File: src/rtl/batcharger_pkg.sv
// Shared types and default thresholds for the
// parametrised battery charge controller.
package batcharger_pkg;

  typedef enum logic [2:0] {
    S_IDLE  = 3'd0,
    S_CHK   = 3'd1,
    S_TC    = 3'd2,
    S_CC    = 3'd3,
    S_CV    = 3'd4,
    S_DONE  = 3'd5,
    S_PAUSE = 3'd6,
    S_FAULT = 3'd7
  } state_t;

  typedef enum logic [1:0] {
    CH_V = 2'd0,
    CH_I = 2'd1,
    CH_T = 2'd2
  } chan_t;

  localparam int unsigned DEF_VCUTOFF = 153;
  localparam int unsigned DEF_VPRESET = 193;
  localparam int unsigned DEF_IEND    = 2;
  localparam int unsigned DEF_TEMPMIN = 61;
  localparam int unsigned DEF_TEMPMAX = 131;

  function automatic chan_t next_chan(
    input chan_t c
  );
    chan_t n;
    n = CH_V;
    unique case (1'b1)
      c == CH_V: n = CH_I;
      c == CH_I: n = CH_T;
      default:   n = CH_V;
    endcase
    return n;
  endfunction

endpackage

File: src/rtl/batcharger_meas_seq.sv
// V/I/T conversion round sequencer with one
// idle gap cycle between requests.
module batcharger_meas_seq
  import batcharger_pkg::*;
#(
  parameter int W = 8
) (
  input  logic         clk,
  input  logic         rstz,
  input  logic         clr,
  input  logic         vtok,
  input  logic [W-1:0] vbat,
  input  logic [W-1:0] ibat,
  input  logic [W-1:0] tbat,
  output logic         vmonen,
  output logic         imonen,
  output logic         tmonen,
  output logic [W-1:0] vres,
  output logic [W-1:0] ires,
  output logic [W-1:0] tval,
  output logic         round_done
);

  logic         req;
  chan_t        ch;
  logic         hit;
  logic [W-1:0] tres;

  assign hit        = req && vtok && !clr;
  assign round_done = hit && (ch == CH_T);

  // T is evaluated in the cycle it arrives
  assign tval = round_done ? tbat : tres;

  assign vmonen = req && (ch == CH_V);
  assign imonen = req && (ch == CH_I);
  assign tmonen = req && (ch == CH_T);

  always_ff @(posedge clk or negedge rstz) begin
    if (!rstz) begin
      req  <= 1'b0;
      ch   <= CH_V;
      vres <= '0;
      ires <= '0;
      tres <= '0;
    end else if (clr) begin
      req <= 1'b0;
      ch  <= CH_V;
    end else if (hit) begin
      req <= 1'b0;
      ch  <= next_chan(ch);
      unique case (1'b1)
        ch == CH_V: vres <= vbat;
        ch == CH_I: ires <= ibat;
        default:    tres <= tbat;
      endcase
    end else if (!req) begin
      req <= 1'b1;
    end
  end

endmodule

File: src/rtl/batcharger_ctrl_param.sv
// Charge FSM (trickle/CC/CV/done/pause/fault)
// with charge timer and end-of-charge debounce.
module batcharger_ctrl_param
  import batcharger_pkg::*;
#(
  parameter int W    = 8,
  parameter int TW   = 8,
  parameter int TDIV = 10,
  parameter int NEND = 3
) (
  input  logic          clk,
  input  logic          rstz,
  input  logic          en,
  input  logic          vtok,
  input  logic [W-1:0]  vbat,
  input  logic [W-1:0]  ibat,
  input  logic [W-1:0]  tbat,
  input  logic [W-1:0]  vcutoff,
  input  logic [W-1:0]  vpreset,
  input  logic [W-1:0]  vrecharge,
  input  logic [W-1:0]  iend,
  input  logic [W-1:0]  tempmin,
  input  logic [W-1:0]  tempmax,
  input  logic [TW-1:0] tmax,
  output logic          vmonen,
  output logic          imonen,
  output logic          tmonen,
  output logic          tc,
  output logic          cc,
  output logic          cv,
  output logic          done,
  output logic          fault,
  output logic [2:0]    state
);

  localparam int EW = $clog2(NEND + 1);

  state_t          st;
  logic [TW-1:0]   timer;
  logic [TDIV-1:0] pre;
  logic [EW-1:0]   ecnt;

  logic [W-1:0] vres;
  logic [W-1:0] ires;
  logic [W-1:0] tval;
  logic         round_done;
  logic         charging;
  logic         active;
  logic         fault_hit;
  logic         clr;
  logic         temp_bad;
  logic         tsat;

  assign charging  = st inside {S_TC, S_CC, S_CV};
  assign active    = !(st inside {S_IDLE, S_FAULT});
  assign fault_hit = charging && (tmax != '0)
                  && (timer == tmax);
  assign clr       = !en || !active || fault_hit;
  assign temp_bad  = (tval < tempmin)
                  || (tval > tempmax);
  assign tsat      = (&timer)
                  || ((tmax != '0) && (timer == tmax));

  batcharger_meas_seq #(
    .W(W)
  ) u_meas (
    .clk       (clk),
    .rstz      (rstz),
    .clr       (clr),
    .vtok      (vtok),
    .vbat      (vbat),
    .ibat      (ibat),
    .tbat      (tbat),
    .vmonen    (vmonen),
    .imonen    (imonen),
    .tmonen    (tmonen),
    .vres      (vres),
    .ires      (ires),
    .tval      (tval),
    .round_done(round_done)
  );

  always_ff @(posedge clk or negedge rstz) begin
    if (!rstz) begin
      st    <= S_IDLE;
      timer <= '0;
      pre   <= '0;
      ecnt  <= '0;
    end else if (!en) begin
      st    <= S_IDLE;
      timer <= '0;
      pre   <= '0;
      ecnt  <= '0;
    end else begin
      if (st != S_CV) ecnt <= '0;
      case (st)
        S_IDLE: begin
          st    <= S_CHK;
          timer <= '0;
          pre   <= '0;
        end
        S_FAULT: ;
        default: begin
          if (charging) begin
            pre <= pre + 1'b1;
            if ((&pre) && !tsat)
              timer <= timer + 1'b1;
          end
          if (st == S_DONE) begin
            timer <= '0;
            pre   <= '0;
          end
          if (fault_hit) begin
            st <= S_FAULT;
          end else if (round_done) begin
            if (temp_bad) begin
              st <= S_PAUSE;
            end else begin
              case (st)
                S_PAUSE: st <= S_CHK;
                S_CHK: begin
                  if (vres < vcutoff)
                    st <= S_TC;
                  else if (vres < vpreset)
                    st <= S_CC;
                  else
                    st <= S_CV;
                end
                S_TC:
                  if (vres >= vcutoff) st <= S_CC;
                S_CC:
                  if (vres >= vpreset) st <= S_CV;
                S_CV: begin
                  if (ires <= iend) begin
                    if (ecnt == EW'(NEND - 1)) begin
                      st   <= S_DONE;
                      ecnt <= '0;
                    end else begin
                      ecnt <= ecnt + 1'b1;
                    end
                  end else begin
                    ecnt <= '0;
                  end
                end
                S_DONE:
                  if (vres < vrecharge) st <= S_CHK;
                default: ;
              endcase
            end
          end
        end
      endcase
    end
  end

  assign tc    = (st == S_TC);
  assign cc    = (st == S_CC);
  assign cv    = (st == S_CV);
  assign done  = (st == S_DONE);
  assign fault = (st == S_FAULT);
  assign state = st;

endmodule

File: config.mk
export PLATFORM = ihp-sg13g2
export DESIGN_NAME = batcharger_ctrl_param
export DESIGN_NICKNAME = d
export VERILOG_FILES = /design/src/rtl/batcharger_pkg.sv /design/src/rtl/batcharger_meas_seq.sv /design/src/rtl/batcharger_ctrl_param.sv
export SDC_FILE = /design/constraint.sdc
export NUM_CORES = 1
export LEC_CHECK = 0
export BUFFER_PORTS_ARGS = -buffer_cell sg13g2_buf_1
export CORE_UTILIZATION = 40
export CTS_BUF_LIST = sg13g2_buf_8 sg13g2_buf_16
export DETAILED_ROUTE_END_ITERATION = 8
export PLACE_DENSITY = 0.68
export SETUP_SLACK_MARGIN = 0.15
export SYNTH_ARGS = -nofsm -noshare
export SYNTH_HDL_FRONTEND = slang
export SYNTH_HIERARCHICAL = 1
export SYNTH_SLANG_ARGS = --single-unit
File: constraint.sdc
create_clock -name clk -period 3 [get_ports clk]
set_input_delay 0.3 -clock clk [delete_from_list [all_inputs] [get_ports clk]]
set_output_delay 0.3 -clock clk [all_outputs]
set_load 0.1 [all_outputs]
* Word level (Yosys, flattened, before mapping)
Cells that the tools add are included.
** Word-level totals
- Flip-flop bits (word level) :: 50
- Input bits :: 84
** Cells by class
- Add/subtract/negate cells :: 3
- $lt $le $gt $ge :: 8
- Eq/ne operators :: 22
- Multiplexer cells :: 37
- Bitwise operators :: 2
- Reductions and logical operators :: 33
** Operator list (number)
- $mux 8 :: 5
- $mux 3 :: 11
- $lt 8x8->1 :: 4
- $mux 10 :: 3
- $ne 6x2->1 const B :: 5
- $mux 2 :: 11
- $pmux 10 s2 :: 1
- $pmux 3 s6 :: 1
- $ge 8x8->1 :: 2
- $pmux 8 s2 :: 1
- $reduce_and 8->1 :: 2
- $eq 3x3->1 const B :: 4
- $ne 4x1->1 const B :: 3
- $reduce_and 3->1 :: 4
- $add 10x1->10 const B :: 1
- $logic_and 1x1->1 :: 10
- $ne 10x1->1 const B :: 1
- $reduce_and 10->1 :: 1
- $add 8x1->8 const B :: 1
- $eq 8x8->1 :: 1
- $gt 8x8->1 :: 1
- $le 8x8->1 :: 1
- $reduce_bool 8->1 :: 1
- $eq 3x2->1 const B :: 2
- other kinds (18) :: 28

* Longest topological paths before layout
Gate-level depths: netlist (run 1).
- Word-level depth :: 16
- Depth in mapped cells :: 20
- Mapped depth without buffers :: 19

* By module
Netlist (run 1), hierarchy kept.
** By module, submodules not included
- batcharger_ctrl_param :: instances 1, cells an instance 354, area each 4276.4 µm², seq. area each 1126.7 µm²
- batcharger_meas_seq :: instances 1, cells an instance 75, area each 2061.2 µm², seq. area each 1322.7 µm²

* Least setup slack after synthesis (run 1)
No wires, ideal clock.
- Path type :: reg-to-reg
- Start point :: register st[1] (netlist: state[1])
- End point :: register ecnt[1]
- Library setup time :: 0.129 ns
- Data arrival time :: 3.185 ns
- Setup slack :: -0.314 ns
- Stages on the path, launching flop included :: 18
- Buffers on the path :: 2
- Clock period less this slack :: 3.314 ns
- Cells stage by stage :: dfrbpq_1 buf_1 nand2_1 nor2_1 nand3b_1 nand3b_1 nor3_1 buf_2 mux2_1 nor2b_1 nor3_1 nor4_1 o21ai_1 nor4_1 nor4_1 a21oi_1 nand4_1 a21oi_1
** On the way
- Elaborated cells on any way between the ends :: 27
- Those cells by class :: order compare (2); eq/ne (5); mux (8); reduce/logical (12)
** RTL lines
- start, declared :: line batcharger_ctrl_param.sv:38 : state_t st;
- start signal, assigned :: line batcharger_ctrl_param.sv:85 : st <= S_IDLE;
- start signal, assigned :: line batcharger_ctrl_param.sv:90 : st <= S_IDLE;
- start signal, assigned :: line batcharger_ctrl_param.sv:98 : st <= S_CHK;
- $eq 3x3->1 *
- net fault :: line batcharger_ctrl_param.sv:32 : output logic fault,
- $reduce_bool 2->1 * :: line batcharger_ctrl_param.sv:55 : assign active = !(st inside {S_IDLE, S_FAULT});
- $logic_or 1x1->1 * (2 in series) :: line batcharger_ctrl_param.sv:58 : assign clr = !en || !active || fault_hit;
- net clr :: line batcharger_ctrl_param.sv:50 : logic clr;
- $logic_not 1->1 * :: line batcharger_meas_seq.sv:29 : assign hit = req && vtok && !clr;
- $logic_and 1x1->1 * :: line batcharger_meas_seq.sv:29
- $logic_and 1x1->1 * :: line batcharger_meas_seq.sv:30 : assign round_done = hit && (ch == CH_T);
- net round_done :: line batcharger_ctrl_param.sv:46 : logic round_done;
- [... 1 more ...]
- net tval[6] :: line batcharger_ctrl_param.sv:45 : logic [W-1:0] tval;
- $lt 8x8->1 / $gt 8x8->1 (equally long branches) :: line batcharger_ctrl_param.sv:59, batcharger_ctrl_param.sv:60
- $logic_or 1x1->1 * :: line batcharger_ctrl_param.sv:60 : || (tval > tempmax);
- $mux 2 * :: line batcharger_ctrl_param.sv:116 : if (temp_bad) begin
- $mux 2 * :: line batcharger_ctrl_param.sv:115 : end else if (round_done) begin
- $mux 2 * :: line batcharger_ctrl_param.sv:113 : if (fault_hit) begin
- $mux 2 * :: line batcharger_ctrl_param.sv:96 : case (st)
- $mux 2 * :: line batcharger_ctrl_param.sv:89 : end else if (!en) begin
- end signal, assigned :: line batcharger_ctrl_param.sv:139 : ecnt <= ecnt + 1'b1;
- end, declared :: line batcharger_ctrl_param.sv:41 : logic [EW-1:0] ecnt;
Mark *: on every way through the listed nets, which the timed path passes. The rest lies on a longest branch.
A chain may end at the register's enable or synchronous reset.

* Worst setup path after layout (run 1)
- Start point :: register timer[1]
- End point :: register u_meas.ires[0]
** On the way
- Word-level cells in the longest chain between the ends :: 6
- Elaborated cells on any way between the ends :: 7
- Those cells by class :: eq/ne (1); bitwise (1); reduce/logical (5)
** RTL lines
- start, declared :: line batcharger_ctrl_param.sv:39 : logic [TW-1:0] timer;
- start signal, assigned :: line batcharger_ctrl_param.sv:107 : timer <= timer + 1'b1;
- $eq 8x8->1 * :: line batcharger_ctrl_param.sv:57 : && (timer == tmax);
- $logic_and 1x1->1 * :: line batcharger_ctrl_param.sv:57
- $logic_or 1x1->1 * :: line batcharger_ctrl_param.sv:58
- net clr :: line batcharger_ctrl_param.sv:50
- $logic_not 1->1 :: line batcharger_meas_seq.sv:29
- $logic_and 1x1->1 :: line batcharger_meas_seq.sv:29
- $reduce_and 3->1 (no line) *
- end signal, assigned :: line batcharger_meas_seq.sv:54 : ch == CH_I: ires <= ibat;
- end, declared :: line batcharger_meas_seq.sv:19 : output logic [W-1:0] ires,
Marks and branches as above.

==> flow_summary.json, run 1 <==
{
  "start_util_pct": 41.8,
  "row_count": 32,
  "globalplace.congestion": 0.562,
  "coreArea_sq_um": 15200,
  "finalHoldViolCount": 0,
  "powerDensity_nw_per_um2": 306,
  "crit_family": "buffers and inverters",
  "cap_violations": 0,
  "cts.path.max_buffers": 2,
  "maxSlewHeadroom_pct": 82.0,
  "grtUsageTotal_pct": 7.29,
  "io-pin-count": 95,
  "io_buffers": 94,
  "n_antenna_cell": 0,
  "cp-end-kind": "register",
  "cts-root-buf": "buf_8",
  "reg2reg_from": "timer[1]",
  "clkLatencyLatePin_ns": 0.18,
  "fin_crit_sh_pct": 97.9,
  "cp.depth": 31,
  "numCtsBuffers": 9,
  "syn_inst": 429,
  "wl_um": 14100,
  "avgViaCountPerCell": 5.76,
  "syn-cell-area_sq_um": 6340,
  "p_total_mw": 2.42,
  "period_needed_ns": 2.94,
  "ys_warn_count": 4,
  "required_ns": 3.06,
  "grt_pass1_wl_um": 22100,
  "startpoint": "timer[1]",
  "die_h_um": 161,
  "num_tap_cells": 0,
  "syn_nets": 513,
  "grt_overflow_total": 0,
  "post_drt_wl_per_cell_um": 23.7,
  "cts.htree.levels": 3,
  "cp.arrival_ns": 2.99,
  "slowest_stage": "dfrbpq_2",
  "drtIter0Drc": 182,
  "p_leak_nw": 490,
  "finalSetupTns_ns": 0,
  "synthesis.area_per_instance_sq_um": 14.8,
  "drcViolationCount": 0,
  "peakVddDrop_mv": 6.04,
  "drv_fanout": 0,
  "grt_pass1_vias": 3515,
  "endpoint": "u_meas/ires[0]",
  "maxSlewViolCount": 0,
  "antenna_found_initial": 0,
  "clkSlewWorstSetupHoldPaths_ns": 0.03,
  "start_kind": "register",
  "fin_ws_ns": 0.0629,
  "cts_hold_buffers": 0,
  "drtPass1Iterations": 4,
  "area_growth_pct": 24.9,
  "synth_top_area_share_pct": 38.6,
  "dp.cells": 545,
  "hp-start": "ibat[4]",
  "synth_area_leaders": "dfrbpq_1, mux2_1, nor2_1, nand2b_1, xor2_1",
  "fillers": 867,
  "dr_total_vias": 3424,
  "crit_path_max_incr_delay_ns": 0.20,
  "whs_ns": 0.309,
  "die-area_sq_um": 25900,
  "hp-class": "in -> reg",
  "ys_types": 32,
  "rr_endpoint": "u_meas/ires[0]",
  "cts_sinks": 50,
  "die_w_um": 161,
  "cp_common_cell": "buf_1",
  "finalSetupViolCount": 0,
  "cts_tree": "built",
  "grt_max_degree": 9,
  "ff2ff_setup_slack_ns": 0.06,
  "crit_fanout": 8,
  "seq_area_frac_synth_pct": 38.6,
  "dpl.hpwl_um": 11000,
  "dp_slack_ns": -0.125,
  "ant_nets": 0,
  "critical_path_class": "reg -> reg",
  "status": "finished, final reports clean",
  "synth-main-ff-cell": "dfrbpq_1",
  "synth.most_common_cell": "dfrbpq_1",
  "clock.fmax_mhz": 340,
  "synth_common_cells": "dfrbpq_1, nor2_1, inv_1, mux2_1, nand2b_1",
  "rsz0062_at_grt": "yes",
  "nets": 674,
  "finalNonFillerCells": 594,
  "reg2reg_depth": 31,
  "path_buf_inv": 21,
  "synth_top_cell_by_area": "dfrbpq_1",
  "ys_ff_latch": 50,
  "fin_skew_ns": 0.00212,
  "final_layout_size_suffix_gt1_share_pct": 9.43,
  "tightest_slew_ns": 0.451
}
==> sequential cells by signal, indices dropped and copies added (netlist names) <==
register / count
timer: 8
u_meas/vres: 8
u_meas/ires: 8
u_meas/req: 1
u_meas/ch: 2
pre: 10
state: 3
u_meas/tres: 8
ecnt: 2
==> final cells by class <==
type	count	area [sq um]	share of cell area, %
Clock inverter	6	32.7	0.413
Sequential cell	50	2470	31.2
Timing Repair Buffer	159	1280	16.2
Multi-Input combinational cell	335	3730	47.1
Clock buffer	9	212	2.68
Inverter	35	191	2.41
==> routing by layer <==
metal	vias up	wire, um	GRT usage [%]
Metal4	0	367	0
Metal2	1485	7890	18.8
Metal3	84	5840	11.2
Metal1	1855	-	-
Metal5	-	0	0
==> per-stage QoR <==
stage / cell area, sq um / utilization [%]
final: 7920 / 52.2
after floorplan: 6360 / -
after CTS: 7690 / 50.7
after global placement: 7190 / 47.4
after detailed placement: 7190 / 47.4
after global routing: 7920 / 52.2
==> worst register-to-register path: cells and delay by family (launching register included) <==
kind,cells,stage delay [ns]
buffers and inverters,21,1.47
AND/OR/NAND/NOR,8,0.86
flip-flops,1,0.20
multiplexers,1,0.16
AO/OA/AOI/OAI,1,0.13
==> cells in the final DEF, fill, tap and decap left out, types with 3 or more instances in the layout <==
master,n
buf_1,145
nor2_1,41
inv_1,41
dfrbpq_1,40
nand2b_1,33
mux2_1,32
o21ai_1,28
a21oi_1,26
nor2b_1,23
xor2_1,18
nand2_1,16
buf_8,16
a221oi_1,12
nor3_1,12
xnor2_1,11
dfrbpq_2,10
and2_1,9
nand4_1,9
nand3_1,8
nor4_2,7
nor4_1,7
a21o_1,7
buf_2,7
nand3b_1,5
or2_1,4
nor3_2,4
a22oi_1,4
and3_1,3
nor2b_2,3
==> where the power goes <==
part	total [mW]	switching [mW]	internal, mW
logic	0.847	0.523	0.324
clock network	0.404	0.176	0.227
registers	1.17	0.0955	1.07
==> worst min-delay path by stage <==
stage,slack [ns],end,cells after the start
global placement,0.30,timer[7],2
finish,0.31,u_meas/ires[4],2
CTS,0.30,u_meas/vres[3],2
floorplan,0.28,timer[7],2
detailed placement,0.31,timer[7],2
global route,0.29,u_meas/vres[0],2
==> repair_timing <==
action / 4_1_cts / 5_1_grt
setup endpoints to repair: 5 / 31
pin swaps: 14 / 11
gates resized for setup: 19 / 22
setup buffers: 24 / 10
==> logic make-up (layout without fill, tap and decap cells) <==
group           after synthesis  after routing  synth area share (%)
buf+inv                      44            209                  4.35
compound gates               79             79                  12.9
mux                          34             34                  9.73
simple gates                193            193                  27.8
xor+xnor                     29             29                  6.64
flops                        50             50                  38.6
(Power assumes the default switching activity.)
==> inputs of run 2 (changes only) <==
Settings changed: CELL_PAD_IN_SITES_DETAIL_PLACEMENT from default to 2, CELL_PAD_IN_SITES_GLOBAL_PLACEMENT from default to 2, CORE_UTILIZATION 40 to 31, PLACE_DENSITY 0.68 to 0.81.
==> run 2 against run 1 <==
  * The flow now finishes with violations (negative setup slack)
  * Sequential share of layout area rose by 0.47 points
  * Global-route usage rose by 0.21 points
  * Final cell count fell by 2.5%
  * Sequential power barely moved
  * Clock skew rose by 0.00077 ns
  * Clock-buffer cell count did not move
  * Routed wire length rose by 24%
  * Die area rose by 22%
  * Via count rose by 1.1%
  * Register-to-register slack got worse by 0.06 ns
  * Flip-flop and latch count did not move
  * Critical endpoint is now state[1]
==> flow_summary.json, run 2 (same netlist as run 1, synthesis figures left out) <==
{
  "multi_input_area_sq_um": 3810,
  "drv_fanout": 0,
  "fin_skew_ns": 0.00289,
  "antenna_found_initial": 0,
  "finalSetupViolCount": 2,
  "ant_nets": 0,
  "dpl.hpwl_um": 14100,
  "status": "complete, but fails checks",
  "peakVddDrop_mv": 6.19,
  "globalplace.congestion": 0.562,
  "whs_ns": 0.312,
  "p_seq_share_pct": 48.0,
  "violations": "negative setup slack",
  "grt_pass1_wl_um": 27100,
  "switching_share_pct": 34.3,
  "io_buffers": 94,
  "nets": 659,
  "fin_crit_sh_pct": 100,
  "drcViolationCount": 0,
  "comb_power_share_pct": 35.4,
  "cts_tree": "built",
  "largest_register_ffs": 10,
  "drtPass1Iterations": 4,
  "p_leak_nw": 772,
  "cts_hold_buffers": 0,
  "num_tap_cells": 0,
  "maxSlewViolCount": 0,
  "p_int_mw": 1.61,
  "die-area_sq_um": 31700,
  "post_drt_wl_per_cell_um": 30.1,
  "crit_fanout": 8,
  "cts.path.max_buffers": 2,
  "drtIter0Drc": 128,
  "hold_depth": 2,
  "period_needed_ns": 3.01,
  "clkLatencyLatePin_ns": 0.17,
  "hp-class": "in -> reg",
  "finalHoldViolCount": 0,
  "grt_overflow_total": 0,
  "tightest_slew_ns": 0.459,
  "cap_violations": 0,
  "top_register": "pre",
  "power.net_switching_uw": 841,
  "cts.htree.levels": 3,
  "start_util_pct": 31.8,
  "reg2reg_depth": 23,
  "numCtsBuffers": 9,
  "wl_um": 17400,
  "p_clk_share_pct": 16.6,
  "placed_area_sq_um": 7210,
  "maxSlewHeadroom_pct": 81.7,
  "dr_total_vias": 3463,
  "start_kind": "primary input",
  "coreArea_sq_um": 19900,
  "die_w_um": 178,
  "critical_path_class": "in -> reg",
  "grtUsageTotal_pct": 7.50,
  "cts_sinks": 50,
  "cts-root-buf": "buf_8",
  "grt_pass1_vias": 3918,
  "row_count": 37,
  "fillers": 1407,
  "regArea_sq_um": 2470,
  "grt_max_degree": 9,
  "avgViaCountPerCell": 5.98,
  "required_ns": 3.06,
  "clock.fmax_mhz": 332,
  "fin_ws_ns": -0.0132,
  "final_layout_size_suffix_gt1_share_pct": 11.6,
  "powerDensity_nw_per_um2": 314,
  "io-pin-count": 95,
  "final_area_sq_um": 7800,
  "cp.arrival_ns": 3.07,
  "cp-end-kind": "register",
  "die_h_um": 178,
  "final_common_cell": "buf_1",
  "clkSlewWorstSetupHoldPaths_ns": 0.03,
  "n_antenna_cell": 0,
  "rsz0062_at_grt": "yes",
  "final_cell_mix": "buf_1, nor2_1, inv_1, dfrbpq_1",
  "area_growth_pct": 23.1
}
-- run 2: cell types whose count changed in the layout (fill, tap and decap cells not counted), sizes merged --
cell,before,now
buf,168,153
-- run 2: area by class of cell --
| cell class | instances | area share (%) |
|---|---|---|
| multi-input combinational | 335 | 48.8 |
| sequential | 50 | 31.6 |
| inverter | 35 | 2.49 |
| clock buffer | 9 | 2.72 |
| timing repair buffer | 144 | 13.9 |
| clock inverter | 6 | 0.419 |
-- run 2: final timing paths --
check / start / endpoint / slack [ns]
max in group asynchronous: rstz / timer[6] / 1.80
min: vbat[6] / u_meas/vres[6] / 0.31
min in group asynchronous: rstz / u_meas/ires[0] / 0.40
max reg2reg: timer[0] / state[1] / 0
min reg2reg: timer[7] / timer[7] / 0.31
max: tmax[4] / state[1] / -0.01
-- run 2: timing repair --
item / in CTS / in global routing
setup endpoints to repair: 5 / 5
gates resized for setup: 32 / 11
pin swaps: 26 / 17
setup buffers: 11 / 5
-- run 2: stage by stage --
| step | util, % | setup TNS, ns | std cells | worst slack [ns] | total power [mW] |
|---|---|---|---|---|---|
| 6_report | 39.1 | -0.0181 | 579 | -0.0132 | 2.45 |
| 5_1_grt | 39.1 | -1.28 | 579 | -0.275 | 2.59 |
| 4_1_cts | 38.7 | 0 | 574 | 0.0292 | 2.46 |
| 3_5_place_dp | 36.2 | -1.33 | 548 | -0.296 | 2.02 |
| 3_3_place_gp | 36.2 | -0.0600 | 548 | -0.0244 | 1.98 |
| 2_1_floorplan | - | 0 | 429 | 0.170 | 1.77 |
-- run 2: critical path, stage by stage --
cell and delay (ns):
buf_1 0.08, xor2_1 0.15, nor4_2 0.07, and3_1 0.10, nand2b_1 0.11, and2_1 0.08, o21ai_1 0.14, nand3b_1 0.14
nand3b_1 0.18, nor3_2 0.14, buf_8 0.12, mux2_2 0.20, nand2b_2 0.13, a221oi_1 0.19, nor4_2 0.08, o21ai_1 0.05
buf_2 0.12, nor4_2 0.04, nor4_2 0.14, buf_2 0.12, a21oi_2 0.04, buf_2 0.11, o21ai_1 0.11, mux2_1 0.12
-- run 2: layer usage --
metal	global-route usage (%)	vias up	wire, um
Metal1	-	1823	-
Metal2	19.3	1603	9880
Metal3	11.5	35	7460
Metal4	0	2	90
Metal5	0	-	14
-- run 2: power groups by stage --
stage / registers [mW] / logic [mW] / clock network, mW
global placement: 1.18 / 0.800 / 0
detailed placement: 1.18 / 0.838 / 0
CTS: 1.17 / 0.862 / 0.421
global route: 1.19 / 0.948 / 0.449
floorplan: 1.22 / 0.558 / 0
finish: 1.17 / 0.867 / 0.408
==> inputs of run 3 (changes only) <==
Settings changed: PLACE_DENSITY 0.81 to default, PLACE_DENSITY_LB_ADDON from default to 0.1.
==> run 3 against run 2 <==
  * Via count increased by 1.5%
  * The run still ends with negative setup slack unresolved
  * Largest power group unchanged
  * Sequential share of layout area decreased by 0.92 points
  * Clock-buffer cell count unchanged
  * Sequential power about the same
==> flow_summary.json, run 3 (same netlist as run 1, synthesis figures left out) <==
{
  "antenna_found_initial": 0,
  "largest_register_ffs": 10,
  "clkSlewWorstSetupHoldPaths_ns": 0.03,
  "cts-root-buf": "buf_8",
  "area_growth_pct": 26.7,
  "p_leak_nw": 755,
  "drv_fanout": 0,
  "cap_violations": 0,
  "cp.arrival_ns": 3.29,
  "cp_common_cell": "buf_1",
  "final_common_cell": "buf_1",
  "hold_depth": 2,
  "grt_overflow_total": 0,
  "finalSetupViolCount": 5,
  "cts_sinks": 50,
  "start_util_pct": 31.8,
  "post_drt_wl_per_cell_um": 27.9,
  "peakVddDrop_mv": 4.73,
  "grt_pass1_vias": 3995,
  "nets": 689,
  "status": "complete, but fails checks",
  "cts_tree": "built",
  "hp-start": "timer[7]",
  "reg2reg_depth": 34,
  "ff2ff_setup_slack_ns": -0.25,
  "num_tap_cells": 0,
  "row_count": 37,
  "required_ns": 3.05,
  "die-area_sq_um": 31700,
  "tightest_slew_ns": 0.439,
  "finalHoldViolCount": 0,
  "cts_hold_buffers": 0,
  "powerDensity_nw_per_um2": 302,
  "reg2reg_from": "timer[0]",
  "top_register": "pre",
  "coreArea_sq_um": 19900,
  "crit_path_max_incr_delay_ns": 0.20,
  "cts.path.max_buffers": 2,
  "maxSlewViolCount": 0,
  "globalplace.congestion": 0.511,
  "final_layout_size_suffix_gt1_share_pct": 11.0,
  "final_cell_mix": "buf_1, inv_1, nor2_1, dfrbpq_1",
  "avgViaCountPerCell": 5.76,
  "wl_um": 17000,
  "dp_slack_ns": -0.214,
  "cts.htree.levels": 3,
  "fin_ws_ns": -0.245,
  "dr_total_vias": 3516,
  "final_util_pct": 40.3,
  "period_needed_ns": 3.25,
  "slowest_stage": "dfrbpq_2",
  "clock.fmax_mhz": 308,
  "numCtsBuffers": 9,
  "grt_max_degree": 9,
  "die_w_um": 178,
  "drcViolationCount": 0,
  "hp-class": "reg -> reg",
  "start_kind": "register",
  "fin_crit_sh_pct": 108,
  "grt_pass1_wl_um": 26900,
  "whs_endpoint": "timer[7]",
  "io_buffers": 94,
  "ant_nets": 0,
  "critical_path_class": "reg -> reg",
  "drtIter0Drc": 118,
  "clkLatencyLatePin_ns": 0.18,
  "io-pin-count": 95,
  "grtUsageTotal_pct": 7.40,
  "maxSlewHeadroom_pct": 82.5,
  "drtPass1Iterations": 4,
  "rsz0062_at_grt": "yes",
  "rr_endpoint": "ecnt[1]",
  "crit_fanout": 4,
  "cp-end-kind": "register",
  "fin_skew_ns": 0.00470,
  "dpl.hpwl_um": 13300,
  "violations": "negative setup slack",
  "n_antenna_cell": 0,
  "die_h_um": 178
}
run 3: changes by cell type in the layout (fill, tap and decap cells not counted), sizes merged:
| cell | delta |
|---|---|
| buf | +30 |
| inv | +1 |
run 3: metrics by stage:
| stage | std cells | setup TNS, ns | hold slack, ns | total power, mW | area (sq um) |
|---|---|---|---|---|---|
| floorplan | 429 | 0 | 0.278 | 1.77 | 6360 |
| global placement | 552 | -0.391 | 0.303 | 1.99 | 7260 |
| detailed placement | 552 | -0.903 | 0.297 | 2.02 | 7260 |
| CTS | 600 | 0 | 0.294 | 2.44 | 7830 |
| global route | 610 | -1.85 | 0.290 | 2.58 | 8030 |
| finish | 610 | -0.594 | 0.305 | 2.42 | 8030 |
run 3: area by class of cell:
type,instances,area [sq um]
timing repair buffer,174,1350
fill,1422,11900
multi-input combinational,335,3770
sequential,50,2470
clock inverter,7,38.1
clock buffer,9,212
inverter,35,191
run 3: timing repair:
item	4_1_cts	5_1_grt
cloned	0	0
endpoints found under the setup margin	5	5
pin swaps	19	17
gates resized for setup	15	27
setup buffers	32	10
run 3: metal layers:
metal,up-vias,wire (um),GRT usage [%]
Metal3,24,7070,11.2
Metal5,-,0,0
Metal1,1883,-,-
Metal4,0,81,0
Metal2,1609,9860,19.2
run 3: power breakdown:
| group | internal, mW | switching [mW] | total (mW) |
|---|---|---|---|
| Clock | 0.228 | 0.173 | 0.402 |
| Combinational | 0.309 | 0.540 | 0.849 |
| Sequential | 1.07 | 0.0982 | 1.17 |
run 3: worst max-delay path by stage:
stage          startpoint       end  slack [ns]  depth (start not counted)
5_1_grt          timer[0]   ecnt[1]       -0.54                         34
6_report         timer[0]   ecnt[1]       -0.25                         34
3_3_place_gp      tmax[5]  state[1]        -0.1                         23
2_1_floorplan     tmax[5]  state[2]        0.17                         20
3_5_place_dp      tmax[5]   ecnt[1]       -0.21                         24
4_1_cts          timer[3]  state[1]        0.07                         23
run 3: worst max-delay path, delay by kind of cell (launching register included):
kind / cells / cell delay (ns)
buf+inv: 23 / 1.68
flops: 1 / 0.20
compound gates: 2 / 0.22
simple gates: 9 / 1.06
